--- src/rtl/memory_bank_arbiter.sv ---
// Two-requester arbiter that owns the memory_bank_selector: picks a winner,
// reprograms the selector bank when needed, then holds a one-hot grant.
// Latency: grant one edge after arbitration on a bank hit, three edges on a
// bank change or on the first grant after reset. No backpressure: requesters
// hold req until done; a waiting requester forces release after HOLD_MAX cycles.
//
// Ports:
//   clk, rst_n          clock, asynchronous active-low reset
//   req[1:0]            level request per requester
//   req_bank0/1[1:0]    bank wanted by requester 0/1, sampled at arbitration only
//   gnt[1:0]            one-hot grant
//   sel_write_en        write strobe to the selector
//   sel_data[1:0]       bank value presented to the selector
//   cur_bank[1:0]       bank last written to the selector
//   busy                high whenever the arbiter is not idle
module memory_bank_arbiter #(
  parameter logic [3:0] HOLD_MAX = 4'd15
) (
  input  logic       clk,
  input  logic       rst_n,
  input  logic [1:0] req,
  input  logic [1:0] req_bank0,
  input  logic [1:0] req_bank1,
  output logic [1:0] gnt,
  output logic       sel_write_en,
  output logic [1:0] sel_data,
  output logic [1:0] cur_bank,
  output logic       busy
);

  typedef enum logic [1:0] {
    ST_IDLE   = 2'd0,
    ST_SWITCH = 2'd1,
    ST_SETTLE = 2'd2,
    ST_GRANT  = 2'd3
  } state_e;

  state_e     state_q, state_d;
  logic       owner_q, owner_d;
  logic       last_owner_q, last_owner_d;
  logic [1:0] tgt_q, tgt_d;
  logic [1:0] cur_bank_q, cur_bank_d;
  logic       bank_valid_q, bank_valid_d;
  logic [1:0] sel_data_q, sel_data_d;
  logic [3:0] hold_cnt_q, hold_cnt_d;

  logic       win_idx;
  logic [1:0] win_bank;
  logic       other_idx;
  logic [3:0] hold_cnt_inc;
  logic       hold_expired;

  // Arbitration: a lone requester wins; on contention the requester that did
  // not own the bus last time wins.
  always_comb begin
    win_idx = req[1];
    if (req == 2'b11) begin
      win_idx = ~last_owner_q;
    end
    win_bank = win_idx ? req_bank1 : req_bank0;
  end

  assign other_idx    = ~owner_q;
  assign hold_cnt_inc = (hold_cnt_q == HOLD_MAX) ? HOLD_MAX : (hold_cnt_q + 4'd1);
  // hold_cnt_inc counts the current grant cycle, so a forced release drops gnt
  // after exactly HOLD_MAX grant cycles.
  assign hold_expired = (hold_cnt_inc == HOLD_MAX);

  // State register
  always_ff @(posedge clk or negedge rst_n) begin
    if (!rst_n) begin
      state_q      <= ST_IDLE;
      owner_q      <= 1'b0;
      last_owner_q <= 1'b1;
      tgt_q        <= 2'b00;
      cur_bank_q   <= 2'b00;
      bank_valid_q <= 1'b0;
      sel_data_q   <= 2'b00;
      hold_cnt_q   <= 4'd0;
    end else begin
      state_q      <= state_d;
      owner_q      <= owner_d;
      last_owner_q <= last_owner_d;
      tgt_q        <= tgt_d;
      cur_bank_q   <= cur_bank_d;
      bank_valid_q <= bank_valid_d;
      sel_data_q   <= sel_data_d;
      hold_cnt_q   <= hold_cnt_d;
    end
  end

  // Next-state logic
  always_comb begin
    state_d      = state_q;
    owner_d      = owner_q;
    last_owner_d = last_owner_q;
    tgt_d        = tgt_q;
    cur_bank_d   = cur_bank_q;
    bank_valid_d = bank_valid_q;
    sel_data_d   = sel_data_q;
    hold_cnt_d   = hold_cnt_q;

    case (state_q)
      ST_IDLE: begin
        if (req != 2'b00) begin
          owner_d = win_idx;
          tgt_d   = win_bank;
          // The selector has no reset, so its bank is trusted only after we
          // have written it at least once.
          if (bank_valid_q && (win_bank == cur_bank_q)) begin
            state_d    = ST_GRANT;
            hold_cnt_d = 4'd0;
          end else begin
            state_d    = ST_SWITCH;
            sel_data_d = win_bank;
          end
        end
      end
      ST_SWITCH: begin
        state_d = ST_SETTLE;
      end
      ST_SETTLE: begin
        state_d      = ST_GRANT;
        cur_bank_d   = tgt_q;
        bank_valid_d = 1'b1;
        hold_cnt_d   = 4'd0;
      end
      ST_GRANT: begin
        hold_cnt_d = hold_cnt_inc;
        if (!req[owner_q] || (hold_expired && req[other_idx])) begin
          state_d      = ST_IDLE;
          last_owner_d = owner_q;
        end
      end
      default: begin
        state_d = ST_IDLE;
      end
    endcase
  end

  // Outputs, decoded from registered state only
  always_comb begin
    gnt          = 2'b00;
    sel_write_en = (state_q == ST_SWITCH);
    busy         = (state_q != ST_IDLE);
    if (state_q == ST_GRANT) begin
      gnt = owner_q ? 2'b10 : 2'b01;
    end
  end

  assign sel_data = sel_data_q;
  assign cur_bank = cur_bank_q;

endmodule

--- config.mk ---
export PLATFORM = ihp-sg13g2
export DESIGN_NAME = memory_bank_arbiter
export DESIGN_NICKNAME = d
export VERILOG_FILES = /design/src/rtl/memory_bank_arbiter.sv
export SDC_FILE = /design/constraint.sdc
export NUM_CORES = 1
export LEC_CHECK = 0
export ABC_CLOCK_PERIOD_IN_PS = 2400
export BUFFER_PORTS_ARGS = -buffer_cell sg13g2_buf_2
export CORE_MARGIN = 20
export CORE_UTILIZATION = 30
export DETAILED_ROUTE_END_ITERATION = 8
export GPL_ROUTABILITY_DRIVEN = 1
export PLACE_DENSITY_LB_ADDON = 0.05
export SLEW_MARGIN = 5
export SYNTH_ARGS = -nofsm -noshare
export SYNTH_HDL_FRONTEND = slang
export SYNTH_SLANG_ARGS = --single-unit
--- constraint.sdc ---
create_clock -name clk -period 2.4 [get_ports clk]
set_input_delay 0 -clock clk [delete_from_list [all_inputs] [get_ports clk]]
set_output_delay 0 -clock clk [all_outputs]
set_load 0.005 [all_outputs]
==> run_results.csv, run 1 <==
group,metric,value,unit
status,outcome,"finished, final reports clean",
cts,cts_tree,"built",
critical_path,slowest_delay,200,ps
yosys,syn_area_per_cell,17.2,sq um
sta,slew_headroom,92.5,%
sta,clock_skew,5.51,ps
cts,cts_setup_buffers,0,
critical_path,worstPathRequired,2460,ps
sta,slew_viol_final,0,
die,initial_core_util,32.9,%
pwr,ir_drop,11800,uV
die,core_area,4500,sq um
sta,worst_pin_slew,188,ps
critical_path,cp_cell_sequence,"nand2b_2 > a22oi_1 > nand3b_1 > o21ai_1 > mux2_1",
finish,num_antenna_cells,0,
finish,drive_gt1_share,22.9,%
finish,area_growth,14.9,%
finish,utilization,37.8,%
die,dieArea,12200,sq um
pwr,p_leak,183,nW
sta,tns,0,ps
die,die-width,110,um
placed_design,dp.cells,103,
routing,vias,654,
critical_path,worst_ep_arrival_time,1140,ps
grt,grt.total_usage,3.44,%
yosys,yosys_warnings,1,
critical_path,slowest_stage,"dfrbpq_1",
critical_path,cp-end-kind,"flip-flop",
sta,hold_viol,0,
sta,rsz0062_at_grt,"no",
routing,drt-pass1-iter-count,3,
cts,clk_latency,180,ps
routing,drtIter0Drc,15,
grt,antenna_found_initial,0,
yosys,synth_area,1480,sq um
placed_design,io_buffers,15,
finish,finalNonFillerCells,109,
cts,hold_buffers,0,
sta,fin_crit_sh,44.8,%
placed_design,hpwl,2130,um
die,num_rows,17,
sta,drv_fanout,0,
routing,ant_nets,0,
hold_path,hold_path_class,"in2reg",
critical_path,worst-path-buf-inv,0,
sta,setup_viol,0,
cts,numCtsBuffers,5,
cts,clk_transition_reported_paths,40,ps
yosys,ys_seq_area_share,49.6,%
critical_path,critPathTopFamily,"simple AND/OR/NAND/NOR gates",
die,io_pins,16,
grt,overflow,0,
critical_path,worst-path-max-fanout,5,
sta,worst_slack,1320,ps
grt,grt_pass1_wl,4410,um
die,chipHeight,110,um
sta,max_freq,0.930,GHz
yosys,ys_seq_elements,15,
critical_path,critPathLaunchType,"flip-flop",
placed_design,dp_worst_setup_slack,1330,ps
routing,routed_wl,2690,um
cts,clockBufferDepth,2,
yosys,syn-num-nets,94,
pwr,cellPowerDensity,577,nW/um^2
flow_run,maxCapViolations,0,
cts,cts_sinks,15,
grt,grt_pass1_vias,716,
cts,post_cts_resized,0,
routing,drc,0,
yosys,netlist_instances,86,
sta,whs,13.6,ps
cts,clockRootBuffer,"buf_4",
finish,nets,118,
routing,viasPerCell,6.00,
routing,wl_per_cell,24.7,um
yosys,synthDistinctLibCells,24,
placed_design,gp_congestion,0.499,
sta,final.min_clock_period,1080,ps
grt,grt_max_degree,9,
critical_path,critical_path_class,"reg2reg",
cts,ctsHtreeMaxLevel,2,
die,nWellTaps,0,
worst paths after layout:
path | start | to | slack, ps | depth (start not counted)
worst max-delay path | last_owner_q | sel_data[1] | 1320 | 5
worst min-delay path | req[0] | owner_q | 10 | 2
worst max register to register | last_owner_q | sel_data[1] | 1320 | 5
worst min register to register | bank_valid_q | bank_valid_q | 300 | 1
max in group asynchronous | rst_n | cur_bank[0] | 1930 | 3
min in group asynchronous | rst_n | hold_cnt_q[3] | 30 | 1
cell families after synthesis:
| group | synth area share (%) |
|---|---|
| xor+xnor | 1.96 |
| mux | 9.92 |
| simple gates | 24.2 |
| flops | 49.6 |
| compound gates | 11.1 |
| buf+inv | 3.18 |
flip-flops by register name, summed over array words and instances, names as in the netlist:
signal	cells
hold_cnt_q	4
cur_bank	2
sel_data	2
state_q	2
tgt_q	2
bank_valid_q	1
last_owner_q	1
owner_q	1
worst register-to-register path, stage by stage (launching register included):
cell and delay, ps:
dfrbpq_1 200, nand2b_2 120, a22oi_1 80, nand3b_1 170, o21ai_1 190, mux2_1 190
synthesized netlist by cell type (all sizes together):
cell	number	area [sq um]
buf	1	14.5
and2	4	36.3
nand2b	6	59.9
or3	1	14.5
or2	1	9.07
nor2	6	43.5
mux2	8	147
nand2	8	61.7
a21oi	2	18.1
nand4	4	43.5
nor2b	2	18.1
nand3b	1	12.7
a221oi	2	29.0
dfrbpq	15	735
nand3	2	18.1
nor3	1	16.3
o21ai	7	63.5
xnor2	2	29.0
a22oi	5	54.2
inv	6	32.7
and3	2	25.4
where the power goes:
| group | switching (mW) | internal [mW] |
|---|---|---|
| Sequential | 0.0643 | 0.489 |
| Combinational | 0.133 | 0.162 |
| Clock | 0.0583 | 0.0774 |
| Total | 0.256 | 0.728 |
metrics by stage:
stage | instance area, sq um | power [mW]
after global placement | 1630 | 0.868
after floorplan | 1480 | 0.750
after global routing | 1700 | 1.05
after CTS | 1700 | 1.00
final | 1700 | 0.984
after detailed placement | 1630 | 0.858
metal layers:
| layer | part of all wire, % | GRT usage (%) | wire length [um] | up-vias |
|---|---|---|---|---|
| Metal5 | 0 | 0 | 0 | - |
| Metal4 | 0.59 | 0 | 16 | 0 |
| Metal3 | 45 | 5.47 | 1200 | 4 |
| Metal2 | 55 | 8.68 | 1470 | 289 |
| Metal1 | - | - | - | 361 |
placed cells by master, fill, tap and decap left out, types with 2 or more instances in the layout:
cell and instances:
a21oi_1 2, a221oi_1 2, a22oi_1 5, and2_1 4, and3_1 2, buf_1 3
buf_2 15, buf_4 5, dfrbpq_1 15, inv_1 7, mux2_1 7, nand2_1 7
nand2b_1 5, nand3_1 2, nand4_1 4, nor2_1 6, nor2b_1 2, o21ai_1 7
xnor2_1 2
layout make-up:
cell class              instances  area [sq um]
flip-flops and latches         15           735
multi-input cells              64           700
fillers                       290          2800
repair buffers                 18           158
clock inverters                 1          5.44
clock buffers                   5          72.6
inverters                       6          32.7
Note: power is estimated with default switching activity, not from simulation.
==> inputs of run 2 (changes only) <==
- ABC_CLOCK_PERIOD_IN_PS: 2400 -> 1100
- clock period: 2.4 -> 1.1 ns (I/O delays scaled with it)
==> run_results.csv, run 2 (synthesis gave the netlist of run 1 again) <==
group,metric,value,unit
pwr,ir_drop,8580,uV
finish,layout_commonest_cell,"buf_2",
finish,drive_gt1_share,24.8,%
placed_design,dp_worst_setup_slack,63.9,ps
die,chipHeight,110,um
finish,num_antenna_cells,0,
hold_path,hold_path.startpoint,"req[0]",
die,dieArea,12200,sq um
critical_path,r2r-end,"hold_cnt_q[1]",
finish,n_fill_cell,297,
pwr,cellPowerDensity,1260,nW/um^2
routing,ant_nets,0,
grt,grt_pass1_wl,4610,um
sta,clock_skew,6.69,ps
finish,final_cell_mix,"buf_2 (17), dfrbpq_1 (13), buf_1 (9)",
sta,rsz0062_at_grt,"yes",
critical_path,worstPathRequired,1140,ps
cts,clockRootBuffer,"buf_4",
finish,multi_input_area,700,sq um
routing,viasPerCell,5.97,
critical_path,reg2reg_from,"last_owner_q",
die,die-width,110,um
critical_path,ff2ff_setup_slack,70,ps
routing,drt-pass1-iter-count,4,
grt,metal4_usage,0,%
critical_path,critPathLaunchType,"flip-flop",
finish,seq_area,738,sq um
sta,drv_fanout,0,
routing,drtIter0Drc,23,
critical_path,critical_path_class,"reg2reg",
cts,clockBufferDepth,2,
grt,metal2_usage,8.41,%
die,nWellTaps,0,
sta,worst_slack,73.4,ps
sta,hold_viol,0,
hold_path,hold_depth,2,
placed_design,gp_congestion,0.491,
cts,cts_sinks,15,
routing,vias,698,
cts,clk_transition_reported_paths,40,ps
die,num_rows,17,
die,initial_core_util,32.9,%
critical_path,worst-path-max-fanout,5,
routing,routed_wl,2830,um
placed_design,io_buffers,15,
grt,grt_max_degree,8,
cts,hold_buffers,0,
finish,regMostFlops,"hold_cnt_q",
pwr,p_leak,176,nW
sta,tns,0,ps
cts,cts_tree,"built",
sta,slew_headroom,92.1,%
sta,setup_viol,0,
grt,overflow,0,
critical_path,cp-end-kind,"flip-flop",
cts,numCtsBuffers,5,
die,core_area,4500,sq um
grt,grt_pass1_vias,737,
finish,nets,126,
hold_path,whs_endpoint,"owner_q",
placed_design,hpwl,2270,um
sta,slew_viol_final,0,
sta,max_freq,0.974,GHz
cts,ctsHtreeMaxLevel,2,
grt,busiest_layer,"Metal2",
grt,grt.total_usage,3.59,%
finish,area_growth,19.3,%
finish,largest_reg_flops,4,
routing,drc,0,
grt,grtUsagemetal3,6.21,%
status,outcome,"finished, final reports clean",
cts,clk_latency,180,ps
sta,final.min_clock_period,1030,ps
grt,antenna_found_initial,0,
sta,fin_crit_sh,93.3,%
die,io_pins,16,
critical_path,worst_ep_arrival_time,1070,ps
hold_path,hold_path_class,"in2reg",
routing,wl_per_cell,24.2,um
sta,worst_pin_slew,197,ps
flow_run,maxCapViolations,0,
critical_path,r2r_cells,6,
[run 2: layer usage]
metal,part of all wire [%],routed length [um],up-vias
Metal5,0,0,-
Metal4,1.4,41,0
Metal3,48,1360,4
Metal2,51,1430,315
Metal1,-,-,379
[run 2: metrics by stage]
step	cells	hold slack, ps	utilization [%]	total power, mW	cell area, sq um
6_report	117	14.9	39.3	2.22	1770
5_1_grt	117	22.4	39.3	2.37	1770
4_1_cts	116	14.2	39.0	2.23	1760
3_3_place_gp	110	208	37.3	1.92	1680
3_5_place_dp	110	208	37.3	1.92	1680
2_1_floorplan	86	79.0	-	1.64	1480
[run 2: cell type report]
type	count	area share, %
Sequential cell	15	41.7
Multi-Input combinational cell	64	39.6
Clock inverter	1	0.308
Clock buffer	5	4.10
Inverter	6	1.85
Timing Repair Buffer	26	12.4
[run 2: worst max-delay path by stage]
stage,cells after the start,slack [ps],from,to
after floorplan,5,130,last_owner_q,sel_data[0]
after global placement,6,80,last_owner_q,hold_cnt_q[1]
after detailed placement,5,60,last_owner_q,sel_data[0]
after CTS,5,50,last_owner_q,sel_data[0]
after global routing,6,-10,last_owner_q,hold_cnt_q[0]
final,6,70,last_owner_q,hold_cnt_q[1]
[run 2: report_power, final]
| part | internal, mW | total (mW) | switching (mW) |
|---|---|---|---|
| Sequential | 1.07 | 1.18 | 0.107 |
| Combinational | 0.391 | 0.743 | 0.352 |
| Clock | 0.169 | 0.299 | 0.130 |
[run 2: critical path: stages, from the launching register on]
cell and delay, ps:
dfrbpq_2 190, nand2b_2 100, a22oi_1 70, nand3b_1 140
buf_2 110, nor3_2 170, a221oi_1 110
[run 2: what timing repair did]
item / 4_1_cts / 5_1_grt
setup buffers: 0 / 1
gates resized for setup: 0 / 3
endpoints found under the setup margin: 0 / 6
==> inputs of run 3 (changes only) <==
- GPL_TIMING_DRIVEN: not set -> 0
- SKIP_LAST_GASP: not set -> 1
==> run_results.csv, run 3 (synthesis gave the netlist of run 1 again) <==
group,metric,value,unit
critical_path,critical_path_class,"reg2reg",
die,core_area,4500,sq um
cts,cts_tree,"built",
finish,layout_commonest_cell,"buf_2",
sta,max_freq,0.966,GHz
finish,multi_input_area,704,sq um
pwr,intPower,1.61,mW
routing,drc,0,
finish,n_fill_cell,302,
routing,drtIter0Drc,37,
pwr,p_comb_share,30.4,%
finish,area_growth,17.0,%
finish,seq_area,740,sq um
finish,utilization,38.5,%
grt,antenna_found_initial,0,
die,num_rows,17,
sta,clock_skew,5.53,ps
sta,worst_pin_slew,238,ps
die,io_pins,16,
placed_design,gp_congestion,0.497,
grt,grt_pass1_wl,4560,um
critical_path,ff2ff_setup_slack,60,ps
finish,regMostFlops,"hold_cnt_q",
pwr,p_clk_share,13.8,%
finish,nets,120,
finish,num_antenna_cells,0,
die,initial_core_util,32.9,%
cts,ctsHtreeMaxLevel,2,
finish,largest_reg_flops,4,
die,nWellTaps,0,
routing,vias,680,
sta,drv_fanout,0,
sta,rsz0062_at_grt,"yes",
die,die-width,110,um
grt,grt_pass1_vias,733,
placed_design,hpwl,2150,um
critical_path,worst_ep_arrival_time,1090,ps
hold_path,hold_path.startpoint,"req[0]",
routing,wl_per_cell,25.1,um
grt,grt.total_usage,3.55,%
die,dieArea,12200,sq um
critical_path,r2r-end,"hold_cnt_q[0]",
cts,cts_sinks,15,
routing,routed_wl,2780,um
status,outcome,"finished, final reports clean",
hold_path,hold_path_class,"in2reg",
cts,clockRootBuffer,"buf_4",
cts,clk_latency,180,ps
routing,drt-pass1-iter-count,4,
sta,fin_crit_sh,94.1,%
flow_run,maxCapViolations,0,
sta,hold_viol,0,
critical_path,reg2reg_from,"last_owner_q",
sta,slew_viol_final,0,
pwr,swShare,26.1,%
routing,viasPerCell,6.13,
sta,final.min_clock_period,1040,ps
pwr,p_sw,0.572,mW
placed_design,io_buffers,14,
cts,clockBufferDepth,2,
critical_path,r2r_cells,6,
pwr,cellPowerDensity,1260,nW/um^2
die,chipHeight,110,um
critical_path,worst-path-max-fanout,5,
routing,ant_nets,0,
finish,final_cell_mix,"buf_2 (15), dfrbpq_1 (12)",
critical_path,worstPathRequired,1150,ps
pwr,ir_drop,5140,uV
cts,clk_transition_reported_paths,40,ps
critical_path,critical_path.endpoint,"hold_cnt_q[0]",
pwr,power.share.sequential,55.7,%
sta,whs,9.91,ps
sta,setup_viol,0,
finish,drive_gt1_share,27.0,%
cts,numCtsBuffers,5,
critical_path,critPathLaunchType,"flip-flop",
pwr,p_leak,178,nW
critical_path,cp-startpoint,"last_owner_q",
sta,slew_headroom,90.5,%
grt,grt_max_degree,9,
critical_path,cp-end-kind,"flip-flop",
grt,overflow,0,
-- run 3: final cells by class --
type                       instances  area share, %
buffer                             1          0.837
timing repair buffer              19           9.52
sequential                        15           42.7
clock inverter                     1          0.314
inverter                           6           1.88
clock buffer                       5           4.18
multi-input combinational         64           40.6
-- run 3: repair_timing --
action / CTS / global route
setup endpoints to repair: 0 / 6
gates resized for setup: 0 / 5
setup buffers: 0 / 2
hold buffers: 0 / 0
-- run 3: worst min-delay path by stage --
stage / to / slack [ps] / depth (start not counted)
6_report: owner_q / 10 / 2
5_1_grt: owner_q / 20 / 2
4_1_cts: owner_q / 10 / 2
3_5_place_dp: owner_q / 200 / 2
3_3_place_gp: owner_q / 210 / 2
2_1_floorplan: owner_q / 80 / 1
-- run 3: layer usage --
metal | track usage [%] | wire (um)
Metal2 | 8.52 | 1440
Metal5 | 0 | 0
Metal4 | 0 | 20
Metal3 | 6.00 | 1320
-- run 3: worst max-delay path: stages, from the launching register on --
cell and delay [ps]:
dfrbpq_2 190, nand2b_2 110, a22oi_1 80, nand3b_1 140
buf_2 110, nor3_2 170, a221oi_1 110
-- run 3: per-stage QoR --
stage	area, sq um	std cells	worst slack (ps)	setup TNS, ps	power, mW
after detailed placement	1630	103	34.0	0	1.87
after floorplan	1480	86	133	0	1.64
after global placement	1610	100	35.1	0	1.87
final	1730	111	64.9	0	2.19
after CTS	1710	109	17.0	0	2.19
after global routing	1730	111	-9.59	-22.9	2.34
-- run 3: power by group through the flow --
stage / logic [mW] / registers (mW) / clock network (mW)
finish: 0.665 / 1.22 / 0.302
global route: 0.754 / 1.25 / 0.333
CTS: 0.657 / 1.22 / 0.311
detailed placement: 0.646 / 1.23 / 0
global placement: 0.653 / 1.22 / 0
floorplan: 0.454 / 1.18 / 0
